## config.mk

```make
export PLATFORM = asap7
export DESIGN_NAME = mem_port_arbiter
export DESIGN_NICKNAME = d
export VERILOG_FILES = /design/src/rtl/mips_pkg.sv /design/src/rtl/wait_timer.sv /design/src/rtl/mem_port_arbiter.sv
export SDC_FILE = /design/constraint.sdc
export NUM_CORES = 1
export LEC_CHECK = 0
export BUFFER_PORTS_ARGS = -buffer_cell BUFx2_ASAP7_75t_R
export CAP_MARGIN = 25
export CORE_ASPECT_RATIO = 2
export CORE_MARGIN = 1
export CORE_UTILIZATION = 35
export CORNER = BC
export CTS_CLUSTER_DIAMETER = 15
export CTS_CLUSTER_SIZE = 28
export DETAILED_ROUTE_END_ITERATION = 12
export PLACE_DENSITY_LB_ADDON = 0.25
export SETUP_SLACK_MARGIN = 10.0
export SYNTH_ARGS = -nofsm -noshare
export SYNTH_HDL_FRONTEND = slang
export SYNTH_HIERARCHICAL = 1
export SYNTH_MINIMUM_KEEP_SIZE = 0
export SYNTH_SLANG_ARGS = --single-unit
```

## constraint.sdc

```tcl
# times in ps, capacitances in fF
create_clock -name clk -period 310 [get_ports clk]
set_input_delay 31 -clock clk [delete_from_list [all_inputs] [get_ports clk]]
set_output_delay 31 -clock clk [all_outputs]
set_load 1 [all_outputs]
```

## src/rtl/mips_pkg.sv

```systemverilog
// rtl/mips_pkg.sv - shared arbiter state, grant encodings and timeout default
package mips_pkg;

    typedef enum logic [1:0] {
        ST_IDLE      = 2'd0,
        ST_SERVE_IF  = 2'd1,
        ST_SERVE_MEM = 2'd2
    } arb_state_t;

    typedef enum logic {
        GRANT_IF  = 1'b0,
        GRANT_MEM = 1'b1
    } grant_t;

    localparam int DEFAULT_TIMEOUT = 255;

endpackage

```

## src/rtl/wait_timer.sv

```systemverilog
// rtl/wait_timer.sv - counts unacknowledged serve cycles and flags expiry
module wait_timer
    import mips_pkg::*;
#(
    parameter int TIMEOUT = DEFAULT_TIMEOUT
) (
    input  logic clk,
    input  logic rst,
    input  logic clear,
    input  logic enable,
    output logic expired
);

    localparam int CNT_W = (TIMEOUT < 2) ? 1 : $clog2(TIMEOUT + 1);

    logic [CNT_W-1:0] count;

    always_ff @(posedge clk) begin
        if (!rst) begin
            count <= '0;
        end else if (clear) begin
            count <= '0;
        end else if (enable) begin
            count <= count + 1'b1;
        end
    end

    // Expiry fires in the cycle whose increment would reach TIMEOUT, so the
    // transaction spends exactly TIMEOUT serve cycles before being aborted.
    assign expired = enable && (count == CNT_W'(TIMEOUT - 1));

endmodule

```

## src/rtl/mem_port_arbiter.sv

```systemverilog
// rtl/mem_port_arbiter.sv - arbitrates fetch and MEM-stage requests onto one memory port
module mem_port_arbiter
    import mips_pkg::*;
#(
    parameter int ADDR_W  = 32,
    parameter int DATA_W  = 32,
    parameter int TIMEOUT = DEFAULT_TIMEOUT
) (
    input  logic              clk,
    input  logic              rst,
    input  logic              if_req,
    input  logic [ADDR_W-1:0] if_addr,
    output logic [DATA_W-1:0] if_rdata,
    output logic              if_done,
    input  logic              mem_req,
    input  logic              mem_we,
    input  logic [ADDR_W-1:0] mem_addr,
    input  logic [DATA_W-1:0] mem_wdata,
    output logic [DATA_W-1:0] mem_rdata,
    output logic              mem_done,
    output logic              stall_if,
    output logic              stall_pipe,
    output logic              m_req,
    output logic              m_we,
    output logic [ADDR_W-1:0] m_addr,
    output logic [DATA_W-1:0] m_wdata,
    input  logic [DATA_W-1:0] m_rdata,
    input  logic              m_ack,
    output logic              bus_err
);

    arb_state_t state;
    arb_state_t next_state;
    grant_t     last_grant;

    logic if_elig;
    logic mem_elig;
    logic serving;
    logic expired;
    logic finish;
    logic enter_if;
    logic enter_mem;

    // A requester whose done pulse is high this cycle is already dropping its
    // request, which forces one bubble and naturally alternates under load.
    assign if_elig   = if_req & ~if_done;
    assign mem_elig  = mem_req & ~mem_done;
    assign serving   = (state != ST_IDLE);
    assign finish    = serving & (m_ack | expired);
    assign enter_if  = (state == ST_IDLE) && (next_state == ST_SERVE_IF);
    assign enter_mem = (state == ST_IDLE) && (next_state == ST_SERVE_MEM);

    assign stall_pipe = mem_req & ~mem_done;
    assign stall_if   = (if_req & ~if_done) | stall_pipe;

    wait_timer #(
        .TIMEOUT(TIMEOUT)
    ) u_wait_timer (
        .clk    (clk),
        .rst    (rst),
        .clear  (~serving),
        .enable (serving & ~m_ack),
        .expired(expired)
    );

    always_ff @(posedge clk) begin
        if (!rst) begin
            state      <= ST_IDLE;
            last_grant <= GRANT_IF;
        end else begin
            state <= next_state;
            if (enter_if) begin
                last_grant <= GRANT_IF;
            end else if (enter_mem) begin
                last_grant <= GRANT_MEM;
            end
        end
    end

    always_comb begin
        next_state = state;
        m_req      = 1'b0;
        case (state)
            ST_IDLE: begin
                if (if_elig && mem_elig) begin
                    next_state = (last_grant == GRANT_MEM) ? ST_SERVE_IF : ST_SERVE_MEM;
                end else if (mem_elig) begin
                    next_state = ST_SERVE_MEM;
                end else if (if_elig) begin
                    next_state = ST_SERVE_IF;
                end
            end
            ST_SERVE_IF, ST_SERVE_MEM: begin
                m_req = 1'b1;
                if (m_ack || expired) begin
                    next_state = ST_IDLE;
                end
            end
            default: next_state = ST_IDLE;
        endcase
    end

    // Request side is captured once at grant and held until the next grant.
    always_ff @(posedge clk) begin
        if (!rst) begin
            m_we    <= 1'b0;
            m_addr  <= '0;
            m_wdata <= '0;
        end else if (enter_if) begin
            m_we    <= 1'b0;
            m_addr  <= if_addr;
            m_wdata <= '0;
        end else if (enter_mem) begin
            m_we    <= mem_we;
            m_addr  <= mem_addr;
            m_wdata <= mem_wdata;
        end
    end

    always_ff @(posedge clk) begin
        if (!rst) begin
            if_rdata  <= '0;
            mem_rdata <= '0;
            if_done   <= 1'b0;
            mem_done  <= 1'b0;
            bus_err   <= 1'b0;
        end else begin
            if_done  <= (state == ST_SERVE_IF) && finish;
            mem_done <= (state == ST_SERVE_MEM) && finish;
            if (serving && expired) begin
                bus_err <= 1'b1;
            end
            if ((state == ST_SERVE_IF) && finish) begin
                if_rdata <= m_ack ? m_rdata : '0;
            end
            if ((state == ST_SERVE_MEM) && finish) begin
                if (!m_ack) begin
                    mem_rdata <= '0;
                end else if (!m_we) begin
                    mem_rdata <= m_rdata;
                end
            end
        end
    end

endmodule

```

## asap7_excerpts/config.mk

```make
# Excerpt of asap7/config.mk
# A value set with ?= is a default, which the design's own settings replace.
export DONT_USE_CELLS          = *x1p*_ASAP7* *xp*_ASAP7*
export DONT_USE_CELLS          += SDF* ICG*
export IO_PLACER_H             ?= M4
export IO_PLACER_V             ?= M5
export PLACE_DENSITY ?= 0.60
export MIN_ROUTING_LAYER       ?= M2
export MIN_CLK_ROUTING_LAYER   ?= M4
export MAX_ROUTING_LAYER       ?= M7
```

## asap7_excerpts/tech.lef

```lef
# Excerpt of asap7/lef/asap7_tech_1x_201209.lef
LAYER M2
  TYPE ROUTING ;
  DIRECTION HORIZONTAL ;
  WIDTH 0.018 ;
  PITCH 0.045 0.036 ;
END M2
LAYER M3
  TYPE ROUTING ;
  DIRECTION VERTICAL ;
  PITCH 0.036 ;
  WIDTH 0.018 ;
END M3
LAYER M4
  TYPE ROUTING ;
  DIRECTION HORIZONTAL ;
  PITCH 0.048 ;
  WIDTH 0.024 ;
END M4
LAYER M5
  TYPE ROUTING ;
  DIRECTION VERTICAL ;
  PITCH 0.048 ;
  WIDTH 0.024 ;
END M5
LAYER M6
  TYPE ROUTING ;
  DIRECTION HORIZONTAL ;
  PITCH 0.064 ;
  WIDTH 0.032 ;
END M6
LAYER M7
  TYPE ROUTING ;
  DIRECTION VERTICAL ;
  PITCH 0.064 ;
  WIDTH 0.032 ;
  TYPE ROUTING ;
  DIRECTION VERTICAL ;
END M7
# Excerpt of asap7/lef/asap7sc7p5t_28_R_1x_220121a.lef
SITE asap7sc7p5t
  CLASS CORE ;
  SIZE 0.054 BY 0.270 ;
END asap7sc7p5t
```

## asap7_excerpts/setRC.tcl

```tcl
# Excerpt of asap7/setRC.tcl
# Resistance in kohm and capacitance in fF, per um of wire. Final timing uses extracted values instead.
set_layer_rc -layer M2 -resistance 4.62311E-02 -capacitance 1.84542E-01
set_layer_rc -layer M3 -resistance 3.63251E-02 -capacitance 1.53955E-01
set_layer_rc -layer M4 -resistance 2.03083E-02 -capacitance 1.89434E-01
set_layer_rc -layer M5 -resistance 1.93005E-02 -capacitance 1.71593E-01
set_layer_rc -layer M6 -resistance 1.18619E-02 -capacitance 1.76146E-01
set_layer_rc -layer M7 -resistance 1.25311E-02 -capacitance 1.47030E-01
set_wire_rc -signal -resistance 3.23151E-02 -capacitance 1.73323E-01
set_wire_rc -clock -resistance 5.13971E-02 -capacitance 1.44549E-01
```

## asap7_excerpts/cells.lib

```liberty
/* An excerpt, not the whole library; the values are those that the flow read. Cells: for some kinds
   of gate, the type with the most total area after synthesis of run 1. Some cells of the worst
   setup path after synthesis of run 1 are included. Some of that path's arcs have their delay
   table, in full. All files have the units and conditions of the first. Other cells, attributes and
   tables are omitted. */
/* asap7/lib/NLDM/asap7sc7p5t_AO_RVT_FF_nldm_211120.lib.gz */
library (asap7sc7p5t_AO_RVT_FF_nldm_211120) {
  delay_model : table_lookup;
  capacitive_load_unit (1,ff);
  leakage_power_unit : "1pW";
  time_unit : "1ps";
  voltage_unit : "1V";
  input_threshold_pct_fall : 50;
  input_threshold_pct_rise : 50;
  nom_temperature : 0;
  nom_voltage : 0.77;
  output_threshold_pct_fall : 50;
  output_threshold_pct_rise : 50;
  slew_lower_threshold_pct_fall : 10;
  slew_lower_threshold_pct_rise : 10;
  slew_upper_threshold_pct_fall : 90;
  slew_upper_threshold_pct_rise : 90;
  operating_conditions (PVT_0P77V_0C) {
    process : 1;
    temperature : 0;
    voltage : 0.77;
  }
  cell (AO21x1_ASAP7_75t_R) {
    area : 0.08748;
    leakage_power () {
      value : 82.0151;
    }
    pin (Y) {
      direction : output;
      function : "(A1 * A2) + (B)";
    }
    pin (A1) {
      direction : input;
      capacitance : 0.620008;
      rise_capacitance : 0.620008;
      fall_capacitance : 0.611597;
    }
    pin (A2) {
      direction : input;
      capacitance : 0.634173;
      rise_capacitance : 0.634173;
      fall_capacitance : 0.634001;
    }
    pin (B) {
      direction : input;
      capacitance : 0.634463;
      rise_capacitance : 0.626818;
      fall_capacitance : 0.634463;
    }
  }
}
/* asap7/lib/NLDM/asap7sc7p5t_INVBUF_RVT_FF_nldm_220122.lib.gz */
library (asap7sc7p5t_INVBUF_RVT_FF_nldm_211120) {
  lu_table_template (delay_template_7x7_x1) {
    variable_1 : input_net_transition;
    variable_2 : total_output_net_capacitance;
  }
  cell (BUFx3_ASAP7_75t_R) {
    area : 0.08748;
    pin (Y) {
      direction : output;
      function : "A";
      timing () {
        related_pin : "A";
        timing_sense : positive_unate;
        timing_type : combinational;
        cell_rise (delay_template_7x7_x1) {
          index_1 ("5, 10, 20, 40, 80, 160, 320");
          index_2 ("1.44, 2.88, 5.76, 11.52, 23.04, 46.08, 92.16");
          values ( \
            "11.5991, 13.2707, 16.1685, 21.4832, 31.7658, 52.1587, 92.8633", \
            "13.1278, 14.7776, 17.6644, 22.9715, 33.2555, 53.6453, 94.3518", \
            "15.8255, 17.495, 20.3944, 25.6585, 35.9459, 56.3511, 97.0527", \
            "19.397, 21.1285, 24.0605, 29.4169, 39.6587, 60.0748, 100.767", \
            "24.01, 25.8579, 28.8689, 34.2457, 44.549, 64.9698, 105.804", \
            "29.7434, 31.8028, 35.0564, 40.4207, 50.6544, 71.1613, 111.883", \
            "36.184, 38.5544, 42.1955, 48.0169, 58.3653, 78.6883, 119.356" \
          );
        }
      }
    }
    pin (A) {
      direction : input;
      capacitance : 0.693513;
      rise_capacitance : 0.693366;
      fall_capacitance : 0.693513;
    }
  }
  cell (INVx1_ASAP7_75t_R) {
    area : 0.04374;
    leakage_power () {
      value : 32.6162;
    }
    pin (Y) {
      direction : output;
      function : "!A";
    }
    pin (A) {
      direction : input;
      capacitance : 0.683716;
      rise_capacitance : 0.683678;
      fall_capacitance : 0.683716;
    }
  }
}
/* asap7/lib/NLDM/asap7sc7p5t_OA_RVT_FF_nldm_211120.lib.gz */
library (asap7sc7p5t_OA_RVT_FF_nldm_211120) {
  cell (OA21x2_ASAP7_75t_R) {
    area : 0.10206;
    leakage_power () {
      value : 118.393;
    }
    pin (Y) {
      direction : output;
      function : "(A1 * B) + (A2 * B)";
    }
    pin (A1) {
      direction : input;
      capacitance : 0.618357;
      rise_capacitance : 0.61012;
      fall_capacitance : 0.618357;
    }
    pin (A2) {
      direction : input;
      capacitance : 0.64849;
      rise_capacitance : 0.64849;
      fall_capacitance : 0.648421;
    }
    pin (B) {
      direction : input;
      capacitance : 0.636321;
      rise_capacitance : 0.636321;
      fall_capacitance : 0.629252;
    }
  }
}
/* asap7/lib/NLDM/asap7sc7p5t_SIMPLE_RVT_FF_nldm_211120.lib.gz */
library (asap7sc7p5t_SIMPLE_RVT_FF_nldm_250407) {
  lu_table_template (delay_template_7x7) {
    variable_1 : input_net_transition;
    variable_2 : total_output_net_capacitance;
  }
  cell (AND2x2_ASAP7_75t_R) {
    area : 0.08748;
    cell_leakage_power : 91.3895;
    leakage_power () {
      value : 91.3895;
    }
    pin (Y) {
      direction : output;
      function : "(A * B)";
      timing () {
        related_pin : "B";
        timing_sense : positive_unate;
        timing_type : combinational;
        cell_rise (delay_template_7x7) {
          index_1 ("5, 10, 20, 40, 80, 160, 320");
          index_2 ("1.44, 2.88, 5.76, 11.52, 23.04, 46.08, 92.16");
          values ( \
            "14.5526, 17.064, 21.3821, 29.3052, 44.6323, 75.0805, 135.871", \
            "16.0074, 18.5079, 22.8394, 30.7643, 46.0984, 76.553, 137.348", \
            "18.674, 21.1732, 25.5252, 33.439, 48.7714, 79.2408, 140.036", \
            "22.2, 24.7497, 29.1523, 37.1895, 52.5519, 83.0027, 143.811", \
            "26.787, 29.3834, 33.8191, 41.8233, 57.2419, 87.7866, 148.593", \
            "32.2677, 35.0826, 39.6322, 47.6557, 62.9111, 93.4601, 154.605", \
            "38.3376, 41.5458, 46.4652, 54.6509, 69.957, 100.328, 161.188" \
          );
        }
      }
    }
    pin (A) {
      direction : input;
      capacitance : 0.565527;
      rise_capacitance : 0.565527;
      fall_capacitance : 0.554236;
    }
    pin (B) {
      direction : input;
      capacitance : 0.577011;
      rise_capacitance : 0.576139;
      fall_capacitance : 0.577011;
    }
  }
  cell (NOR2x1_ASAP7_75t_R) {
    area : 0.08748;
    pin (Y) {
      direction : output;
      function : "(!A * !B)";
      timing () {
        related_pin : "B";
        timing_sense : negative_unate;
        timing_type : combinational;
        cell_rise (delay_template_7x7) {
          index_1 ("5, 10, 20, 40, 80, 160, 320");
          index_2 ("0.72, 1.44, 2.88, 5.76, 11.52, 23.04, 46.08");
          values ( \
            "5.97304, 7.93538, 11.7201, 19.1487, 33.8854, 63.3077, 122.093", \
            "7.35075, 9.4301, 13.2457, 20.7021, 35.4657, 64.9064, 123.721", \
            "9.11875, 11.9025, 16.3684, 23.8618, 38.6546, 68.128, 126.977", \
            "11.4874, 15.1058, 20.9371, 30.0901, 45.1159, 74.5354, 133.43", \
            "14.5919, 19.3293, 27.0275, 39.0425, 57.5385, 87.6138, 146.398", \
            "18.7822, 24.9336, 34.8863, 50.7146, 75.1764, 112.421, 172.605", \
            "24.3169, 32.3296, 45.2711, 65.9873, 98.0907, 147.468, 222.148" \
          );
        }
      }
    }
    pin (A) {
      direction : input;
      capacitance : 1.08944;
      rise_capacitance : 1.05275;
      fall_capacitance : 1.08944;
    }
    pin (B) {
      direction : input;
      capacitance : 1.10419;
      rise_capacitance : 1.10419;
      fall_capacitance : 1.10223;
    }
  }
}
/* asap7/lib/NLDM/asap7sc7p5t_SEQ_RVT_FF_nldm_220123.lib */
library (asap7sc7p5t_SEQ_RVT_FF_nldm_220123) {
  cell (DFFHQNx1_ASAP7_75t_R) {
    area : 0.2916;
    leakage_power () {
      value : 150.698;
    }
    pin (QN) {
      direction : output;
      function : "IQN";
    }
    pin (CLK) {
      direction : input;
      capacitance : 0.52201;
      rise_capacitance : 0.517449;
      fall_capacitance : 0.52201;
    }
    pin (D) {
      direction : input;
      capacitance : 0.62135;
      rise_capacitance : 0.62135;
      fall_capacitance : 0.619256;
    }
    ff (IQN,IQNN) {
      clocked_on : "CLK";
      next_state : "!D";
    }
  }
}
```

# After elaboration in Yosys (flattened, before gate mapping)
# Index checks and enable logic that the tools add are counted.
[totals] ff_bits=143 inputBits=134 output_inout_bits=135 elab_cells=55
[op_classes] eq_ne=6 addsub=1 muxes=12 reduce_logical=15 bitwise_logic=10
[ops] cell="$mux 32" count=5
[ops] cell="$mux 2" count=5
[ops] cell="$add 8x1->8 const B" count=1
[ops] cell="$eq 8x8->1 const B" count=1
[ops] cell="$logic_and 1x1->1" count=7
[ops] cell="$and 1x1->1" count=4
[ops] cell="$eq 2x1->1 const B" count=2
[ops] cell="$eq 2x2->1 const B" count=2
[ops] cell="$not 1->1" count=4
[ops] cell="$pmux 2 s2" count=1
[ops] cell="$reduce_and 2->1" count=2
[ops] cell="$reduce_bool 2->1" count=2
[ops] cell="$reduce_or 2->1" count=2
[ops] cell="$logic_not 2->1" count=1
[ops] cell="$ne 2x2->1 const B" count=1
[ops] cell="$or 1x1->1" count=2
[ops] cell="$logic_or 1x1->1" count=1
[ops] cell="$mux 1" count=1

# Logic depth before layout (Yosys ltp)
# Gate-level depths: netlist of run 1.
[logic_depth] ltp_word=10 mapped_depth=12 ltp_nobuf=9

# By module
# The synthesis of run 1 kept the hierarchy.
[modules_own_cells] mod="mem_port_arbiter" cells_per_inst=723 instances=1 seq_area_each_um2=39.366 area_per_inst_um2=89.084
[modules_own_cells] mod="wait_timer" cells_per_inst=38 instances=1 seq_area_each_um2=2.333 area_per_inst_um2=5.307

# Worst setup path after synthesis of run 1
# OpenSTA, ideal clock, no wires.
[synth_timing] path_kind="register -> register" start="reg state[1]" end="reg if_rdata[10]" required_time_ps=303.1 arrival_time_ps=246.4 path_stages_with_launch=13 period_less_slack_ps=253.4 setup_time_ps=6.9 slack_ps=56.6 path_buffers=3 path_cell_list="DFFHQNx1 > BUFx6f > NAND2x1 > AND2x2 > INVx1 > OR5x1 > NOR2x1 > OR2x2 > AND3x1 > BUFx3 > BUFx6f > NOR2x1 > OA21x2"
[synth_between] elab_chain_len=6 word_cells_on_any_way=7 cone_classes="eq/ne (1); bitwise (3); reduce/logical (3)"
[synth_rtl] element="from (decl)" line="mem_port_arbiter.sv:32" text="arb_state_t state;"
[synth_rtl] element="from (signal assigned)" line="mem_port_arbiter.sv:71" text="state <= next_state;"
[synth_rtl] element="$reduce_bool 2->1" line="mem_port_arbiter.sv:48" text="assign serving = (state != ST_IDLE);"
[synth_rtl] element="$and 1x1->1" line="mem_port_arbiter.sv:62" text=".enable (serving & ~m_ack),"
[synth_rtl] element="$logic_and 1x1->1" line="wait_timer.sv:30" text="assign expired = enable && (count == CNT_W'(TIMEOUT - 1));"
[synth_rtl] element="named net expired" line="mem_port_arbiter.sv:39" text="logic expired;"
[synth_rtl] element="$or 1x1->1" line="mem_port_arbiter.sv:49" text="assign finish = serving & (m_ack | expired);"
[synth_rtl] element="$and 1x1->1" line="mem_port_arbiter.sv:49"
[synth_rtl] element="$logic_and 1x1->1" line="mem_port_arbiter.sv:133" text="if ((state == ST_SERVE_IF) && finish) begin"
[synth_rtl] element="to (signal assigned)" line="mem_port_arbiter.sv:134" text="if_rdata <= m_ack ? m_rdata : '0;"
[synth_rtl] element="to (decl)" line="mem_port_arbiter.sv:13" text="output logic [DATA_W-1:0] if_rdata,"
# The timed path passes the listed nets, and every way through them passes these cells.
# A chain may end at the register's enable or synchronous reset.

# Worst setup path in the final report of run 1
[layout_timing] start="reg state[0]" end="reg if_rdata[11]"
# The elaborated chain is that of the path after synthesis.

# Cells and area after synthesis of run 1, for the excerpt's cell types
[synth_cell_usage] cell="DFFHQNx1" count=143 area_um2=41.699
[synth_cell_usage] cell="OA21x2" count=69 area_um2=7.042
[synth_cell_usage] cell="INVx1" count=141 area_um2=6.167
[synth_cell_usage] cell="AO21x1" count=65 area_um2=5.686
[synth_cell_usage] cell="AND2x2" count=42 area_um2=3.674
[synth_cell_usage] cell="NOR2x1" count=34 area_um2=2.974
[synth_cell_usage] cell="BUFx3" count=9 area_um2=0.787
[synth_cell_usage] cell="types not in the excerpt (21)" count=258 area_um2=26.361
[synth_cell_usage] cell="total" count=761 area_um2=94.391

# Cell delays on the worst setup path before layout of run 1
# OpenSTA, ideal clock, no wires.
[synth_launch] path_kind="register -> register" launch_clk_at_ps=0.0
[synth_arcs] cell="DFFHQNx1" arc="CLK -> QN" edges="rise -> fall" input_slew_ps=0.0 fanout=1 load_fF=1.33 arc_delay_ps=33.7 t_out_ps=33.7
[synth_arcs] cell="BUFx6f" arc="A -> Y" edges="fall -> fall" input_slew_ps=16.7 fanout=8 load_fF=5.50 arc_delay_ps=16.9 t_out_ps=50.6
[synth_arcs] cell="NAND2x1" arc="A -> Y" edges="fall -> rise" input_slew_ps=8.3 fanout=6 load_fF=3.74 arc_delay_ps=17.1 t_out_ps=67.7
[synth_arcs] cell="AND2x2" arc="B -> Y" edges="rise -> rise" input_slew_ps=29.2 fanout=2 load_fF=1.29 arc_delay_ps=20.0 t_out_ps=87.7
[synth_arcs] cell="INVx1" arc="A -> Y" edges="rise -> fall" input_slew_ps=8.6 fanout=8 load_fF=5.50 arc_delay_ps=16.9 t_out_ps=104.6
[synth_arcs] cell="OR5x1" arc="A -> Y" edges="fall -> fall" input_slew_ps=28.3 fanout=1 load_fF=1.10 arc_delay_ps=32.1 t_out_ps=136.8
[synth_arcs] cell="NOR2x1" arc="B -> Y" edges="fall -> rise" input_slew_ps=13.7 fanout=3 load_fF=1.83 arc_delay_ps=11.4 t_out_ps=148.2
[synth_arcs] cell="OR2x2" arc="B -> Y" edges="rise -> rise" input_slew_ps=15.8 fanout=5 load_fF=3.20 arc_delay_ps=19.4 t_out_ps=167.6
[synth_arcs] cell="AND3x1" arc="C -> Y" edges="rise -> rise" input_slew_ps=13.0 fanout=1 load_fF=0.69 arc_delay_ps=18.1 t_out_ps=185.7
[synth_arcs] cell="BUFx3" arc="A -> Y" edges="rise -> rise" input_slew_ps=9.2 fanout=5 load_fF=6.21 arc_delay_ps=17.8 t_out_ps=203.5
[synth_arcs] cell="BUFx6f" arc="A -> Y" edges="rise -> rise" input_slew_ps=15.5 fanout=10 load_fF=11.04 arc_delay_ps=18.5 t_out_ps=222.1
[synth_arcs] cell="NOR2x1" arc="B -> Y" edges="rise -> fall" input_slew_ps=14.6 fanout=1 load_fF=0.62 arc_delay_ps=7.6 t_out_ps=229.6
[synth_arcs] cell="OA21x2" arc="A1 -> Y" edges="fall -> fall" input_slew_ps=10.6 fanout=1 load_fF=0.62 arc_delay_ps=16.8 t_out_ps=246.4
[synth_capture] arrival_time_ps=246.4 required_time_ps=303.1 slack_ps=56.6

==> results by group, run 1 <==
STA
  – Slew HR: between 40% and 50%
  – Max-slew violations: 0
  – Fmax: about 3.5 GHz
  – Hold Fails Final Rpt: 0
  – Fin Setup TNS: 0 ps
  – Crit path time final: around 280 ps
  – RSZ-0062 raised after global routing: no
  – Slew of the pin with the lowest slew margin: 179.8 ps
  – Final period util: 91.23%
  – Clock skew: 7.596 ps
  – Final Setup Violations: 0

Detailed routing
  – Avg WL per Cell: around 2.0 um
  – Drt first pass iters: 4
  – Routed vias: between 8k and 9k
  – M2 Wirelength: approximately 930 um
  – Initial DRC count: 120
  – Via/cell ratio: approximately 6
  – Wire length on M4: 316 um
  – Residual DRC: 0
  – Post-DRT Antenna Nets: 0
  – M3 WL: ~1300 um
  – Total Routed Length: roughly 2700 um

Synthesis
  – Post-synthesis compound-gate area fraction: 26.23%
  – Synth cell types: 28
  – Xor and xnor fraction of the mapped netlist area: 0.5097%
  – Adder-Cell Fraction of Synth Area: 0%
  – Syn avg cell area: 0.1240 um^2
  – Cells after Synth: between 700 and 800
  – Seq cells post-synth: between 100 and 150
  – Simple-gate share of the synthesized area: about 17%
  – Largest family of logic cells by synthesized area: compound AO/OA/AOI/OAI gates
  – Ys Warns: 33
  – Seq/Total Area, Yosys: around 44%
  – Post-Syn Nets: about 900
  – Post-synthesis cell area: 94.39 um^2

Placed design
  – Placer Congestion: around 0.56
  – # port buffers: around 270
  – Hpwl dp: 1835 um

Clock network
  – Postcts setup bufs: 0
  – Clock Tree Buf Depth: 2
  – Clock H-tree levels: 4
  – Num CTS Buffers: 17
  – CTS tree: built
  – Clock transition at path regs: ~9.4 ps
  – CTS-repair resized insts: 0
  – CTS Root Cell: BUFx8
  – CTS sink cnt: approximately 140
  – Clock Latency Late Sink: slightly above 60 ps

Worst setup path
  – Reg2reg path depth: 10
  – R2r setup slk: approximately 27 ps
  – Setup crit start kind: flop
  – WS Path Type: flop to flop
  – End of the worst register-to-register path: if_rdata[11]
  – Critical path startpoint: state[0]
  – Worst setup EP type: flop
  – Critical Path End: if_rdata[11]
  – Max FO, Critical Path: 32
  – Critical Path RT: roughly 360 ps
  – RR Startpoint: state[0]
  – Worst EP arrival: between 300 and 400 ps

Floorplan
  – Die H: ~25 um
  – Die W: between 10 and 15 um
  – Core outline area: 265.2 um^2
  – I/O Pins: about 270
  – Initial Utilization: around 36%
  – DIE AREA: 343.3 um^2
  – Site Rows: 85

Power and ir drop
  – Worst vdd ir: 6866 uV
  – Leak pwr: just over 80 nW
  – Pwr Density: 16490 nW/um^2

Final layout
  – Ant. Diodes: 0
  – Layout Nets: 1287
  – Area Overhead vs Synth: 41.27%
  – Final Util: between 50% and 60%
  – Layout cell share with drive strength beyond 1: about 53%

GRT
  – Pin count of the biggest net entering global routing: just over 100
  – GRT Total Usage: about a tenth
  – First-pass GRT wire length: 4054 um
  – Gr ovfl total: 0
  – Vias in the first global route: 8033

Status
  – Status: finished, final reports clean

Run
  – Max-cap violations: 0

Hold path
  – Hold Path Class: input pin to flop
==> where the power goes <==
part / switching, mW / leakage, nW / internal, mW
Sequential: 0.0311 / 23.2 / 0.789
Combinational: 0.214 / 51.6 / 0.238
Clock: 0.313 / 6.77 / 0.614
Total: 0.559 / 81.6 / 1.64
==> repair_timing <==
| action | CTS | global route |
|---|---|---|
| endpoints found under the hold margin | 114 | 19 |
| endpoints found under the setup margin | 0 | 0 |
| hold buffers | 134 | 19 |
==> synthesized netlist by cell type (all sizes together) <==
cell | count | area [um^2]
AND2 | 43 | 3.820
AND3 | 11 | 0.9769
AND4 | 33 | 3.368
AO21 | 66 | 5.788
AO221 | 1 | 0.1458
AO32 | 31 | 3.616
AOI21 | 34 | 3.966
BUF | 64 | 5.409
DFFHQN | 143 | 41.70
INV | 142 | 6.255
NAND2 | 39 | 3.470
NOR2 | 34 | 2.974
OA21 | 69 | 7.042
OA211 | 33 | 3.849
OAI21 | 3 | 0.3499
OR2 | 2 | 0.1750
OR3 | 4 | 0.3499
OR4 | 3 | 0.3062
OR5 | 3 | 0.3499
XOR2 | 3 | 0.4811
==> metrics by stage <==
step | setup slack [ps] | instances | total power [mW] | hold WS, ps | instance area, um^2
after floorplan | 56.64 | 761 | 1.107 | 42.08 | 94.39
after detailed placement | 31.62 | 1151 | 1.230 | 45.52 | 115.2
final | 27.19 | 1335 | 2.199 | 2.300 | 133.3
after global placement | 35.19 | 1151 | 1.229 | 45.58 | 115.2
after CTS | 30.38 | 1316 | 2.208 | 0.09666 | 132.0
after global routing | 14.12 | 1335 | 2.260 | -0.1511 | 133.3
==> worst min-delay path by stage <==
stage | start | endpoint | slack, ps | cells past startpoint
floorplan | mem_wdata[0] | m_wdata[0] | 42 | 1
global placement | m_addr[15] | m_addr[15] | 46 | 2
detailed placement | u_wait_timer/count[5] | u_wait_timer/count[5] | 46 | 2
CTS | mem_wdata[7] | m_wdata[7] | 0.1 | 3
global route | mem_wdata[15] | m_wdata[15] | -0.2 | 3
finish | mem_wdata[15] | m_wdata[15] | 2 | 3
==> sequential cells by signal, indices dropped and copies added, names as in the netlist <==
register	cells
bus_err	1
if_done	1
if_rdata	32
last_grant	1
m_addr	32
m_wdata	32
m_we	1
mem_done	1
mem_rdata	32
state	2
u_wait_timer/count	8
==> worst max-delay path, stage by stage (launching register included) <==
cell      delay, ps
DFFHQNx1         48
NAND2x1          26
AND2x2           21
INVx1            19
OR5x1            34
NOR2x1           13
OR2x2            21
AND3x1           21
BUFx6f           26
NOR2x1           14
OA21x2           18
==> metal layers <==
layer  track usage, %  vias up  share of wire [%]
M1                  -     3301                  -
M2              18.14     4240                 35
M3              19.05      504                 48
M4              5.305      126                 12
M5              4.052        2                4.9
M6                  0        0                  0
M7                  0        -                  0
==> cells in the final DEF (no fill, tap or decap), types with 3 or more instances in the layout <==
cell type and n:
XOR2x2 3, INVx1 141, AND4x1 33, OAI21x1 3, OA21x2 69, NOR2x1 34, AOI21x1 34, NAND2x1 38
BUFx3 11, AND3x1 10, OA211x2 33, OR3x1 4, AND2x2 42, AO21x1 65, BUFx2 426, BUFx16f 16
OR5x1 3, INVx3 3, DFFHQNx1 143, OR4x1 3, AO32x1 31, BUFx6f 5, BUFx4f 4
==> kinds of logic after synthesis <==
| family | count (synthesis) |
|---|---|
| XOR/XNOR | 3 |
| AND/OR/NAND/NOR | 172 |
| AO/OA/AOI/OAI | 237 |
| flip-flops | 143 |
| buffers and inverters | 206 |
==> layout make-up <==
type / instances / area, um^2
Inverter: 142 / 6.255
Clock buffer: 28 / 6.809
Fill cell: 1422 / 131.9
Clock inverter: 3 / 0.2187
Multi-Input combinational cell: 412 / 41.03
Sequential cell: 143 / 41.70
Timing Repair Buffer: 437 / 32.38
Tap cell: 170 / 4.957
Power figures use the tool's default switching activity.
==> run 2, diff against run 1 <==
==> constraint.sdc (replaced) <==
# times in ps, capacitances in fF
create_clock -name clk -period 250 [get_ports clk]
set_input_delay 25 -clock clk [delete_from_list [all_inputs] [get_ports clk]]
set_output_delay 25 -clock clk [all_outputs]
set_load 1 [all_outputs]
==> run 2 against run 1 <==
First-iteration DRC count is 4.2% higher. Maximum frequency rose by 22%. Critical endpoint is now if_rdata[29]. Critical path depth down 2. Clock power is 54% higher. Wire length rose by 0.94%. Register-to-register slack lost 9 ps. Sequential share of layout area fell by 1.4 points.
==> results by group, run 2 (synthesized netlist as in run 1, its figures left out) <==
Power and ir drop
  – Pwr Density: 21740 nW/um^2 (+32%)
  – Worst vdd ir: 9235 uV (+35%)
  – Leak pwr: 87.28 nW (+7.0%)

Worst setup path
  – Setup crit start kind: flop
  – Critical Path RT: 303 ps (-62 ps)
  – Critical-path cell list: OR4x1, OR5x1, NOR2x1, OR2x2, AND3x2, BUFx6f, NOR2x1, OA21x2
  – Max FO, Critical Path: 12 (-63%)
  – Worst EP arrival: 284 ps (-53 ps)
  – WS Path Type: flop to flop
  – CP most frequent cell: NOR2x1
  – Cell at the slowest stage of the critical path: DFFHQNx1
  – Worst path max stage delay: 42 ps (-6 ps)
  – Worst setup EP type: flop

Detailed routing
  – Wire length on M4: 329 um (+4.1%)
  – Drt first pass iters: 4 (unchanged)
  – Avg WL per Cell: 1.927 um (-3.0%)
  – Post-DRT Antenna Nets: 0 (unchanged)
  – Residual DRC: 0 (unchanged)
  – M3 WL: 1315 um (+3.5%)
  – Initial DRC count: 125 (+4.2%)
  – Via/cell ratio: 6.083 (-0.64%)
  – M2 Wirelength: 897 um (-3.9%)
  – Total Routed Length: 2677 um (+0.94%)
  – Routed vias: 8449 (+3.4%)

GRT
  – GRT Total Usage: 9.634% (+0.16 points)
  – Vias in the first global route: 8437 (+5.0%)
  – First-pass GRT wire length: 4147 um (+2.3%)
  – Pin count of the biggest net entering global routing: 54 (-48%)
  – Gr ovfl total: 0 (unchanged)

Floorplan
  – Site Rows: 85 (unchanged)
  – Core outline area: 265.2 um^2 (unchanged)
  – I/O Pins: 269 (unchanged)
  – Initial Utilization: 35.59% (unchanged)
  – DIE AREA: 343.3 um^2 (unchanged)
  – Die H: 25.22 um (unchanged)
  – Die W: 13.61 um (unchanged)

Clock network
  – CTS tree: built
  – CTS sink cnt: 143 (unchanged)
  – Clock H-tree levels: 4 (unchanged)
  – CTS Root Cell: BUFx8
  – Clock Latency Late Sink: 59 ps (-3 ps)
  – Clock transition at path regs: 10 ps (about the same)
  – Clock Tree Buf Depth: 2 (unchanged)
  – Num CTS Buffers: 17 (unchanged)

Final layout
  – Area Overhead vs Synth: 47.96%
  – Most common cell after layout, fill and taps aside: BUFx2
  – Layout Nets: 1340 (+4.1%)
  – # fillers: 1383 (-2.7%)
  – Ant. Diodes: 0 (unchanged)
  – Layout cell share with drive strength beyond 1: 55.78% (+2.4 points)
  – Final Util: 52.66% (+2.4 points)
  – Most frequent cells in the layout: BUFx2, DFFHQNx1, INVx1

STA
  – Final Setup Violations: 0 (unchanged)
  – Slew HR: 66.42% (+23 points)
  – Fmax: 4.322 GHz (+22%)
  – Max-slew violations: 0 (unchanged)
  – Slew of the pin with the lowest slew margin: 107.5 ps (-72.35 ps)
  – Crit path time final: 231.4 ps (-51.45 ps)
  – Clock skew: 4.339 ps (-3.257 ps)
  – Fin Setup TNS: 0 ps (unchanged)
  – Hold Fails Final Rpt: 0 (unchanged)
  – RSZ-0062 raised after global routing: no
  – Final hold slack: 1.509 ps (-0.7911 ps)
  – Final period util: 92.55% (+1.3 points)

Placed design
  – # port buffers: 268 (unchanged)
  – Hpwl dp: 1873 um (+2.1%)
  – Placer Congestion: 0.5611 (about the same)

Run
  – Max-cap violations: 0 (unchanged)

Status
  – Status: finished, final reports clean

Hold path
  – Hold Path Class: input pin to flop
[run 2: per-stage QoR]
step	setup slack (ps)	cell area [um^2]	instances	power (mW)
after floorplan	10.54	94.48	761	1.374
after global placement	14.89	116.2	1161	1.533
after detailed placement	11.25	116.2	1161	1.533
after CTS	12.37	139.3	1386	3.047
after global routing	10.49	139.7	1389	3.109
final	18.64	139.7	1389	3.036
[run 2: final timing paths]
check,slack (ps),start,cells after the start,to
hold reg to reg,46,u_wait_timer/count[5],2,u_wait_timer/count[5]
setup reg to reg,19,u_wait_timer/count[4],8,if_rdata[29]
setup / recovery,19,u_wait_timer/count[4],8,if_rdata[29]
hold / removal,2,if_addr[3],4,m_addr[3]
[run 2: cell type report]
| type | instances | area, um^2 | share of cell area, % |
|---|---|---|---|
| flip-flops and latches | 143 | 41.71 | 29.87 |
| multi-input cells | 412 | 41.10 | 29.43 |
| repair buffers | 490 | 36.63 | 26.22 |
| clock buffers | 27 | 8.544 | 6.118 |
| inverters | 142 | 6.269 | 4.489 |
| well taps | 170 | 4.957 | 3.549 |
| clock inverters | 5 | 0.4520 | 0.3236 |
[run 2: timing repair]
action,4_1_cts,5_1_grt
hold endpoints to repair,135,1
resized for setup,0,6
setup endpoints to repair,0,29
setup buffers,0,1
hold buffers,193,1
[run 2: worst max-delay path, delay by kind of cell (launching register included)]
kind,cells,cell delay (ps)
compound gates,1,17
buf+inv,1,20
simple gates,6,141
flops,1,42
[run 2: metal layers]
layer  track usage (%)  vias to the layer above
M1                   -                     3408
M2               17.80                     4321
M3               19.94                      591
M4               5.447                      127
M5               3.946                        2
M6                   0                        0
M7                   0                        -
[run 2: power by group]
part           switching [mW]  total [mW]  internal [mW]
clock network           0.429        1.43           1.00
registers              0.0388        1.02          0.977
logic                   0.274       0.587          0.313
total                   0.742        3.04           2.29
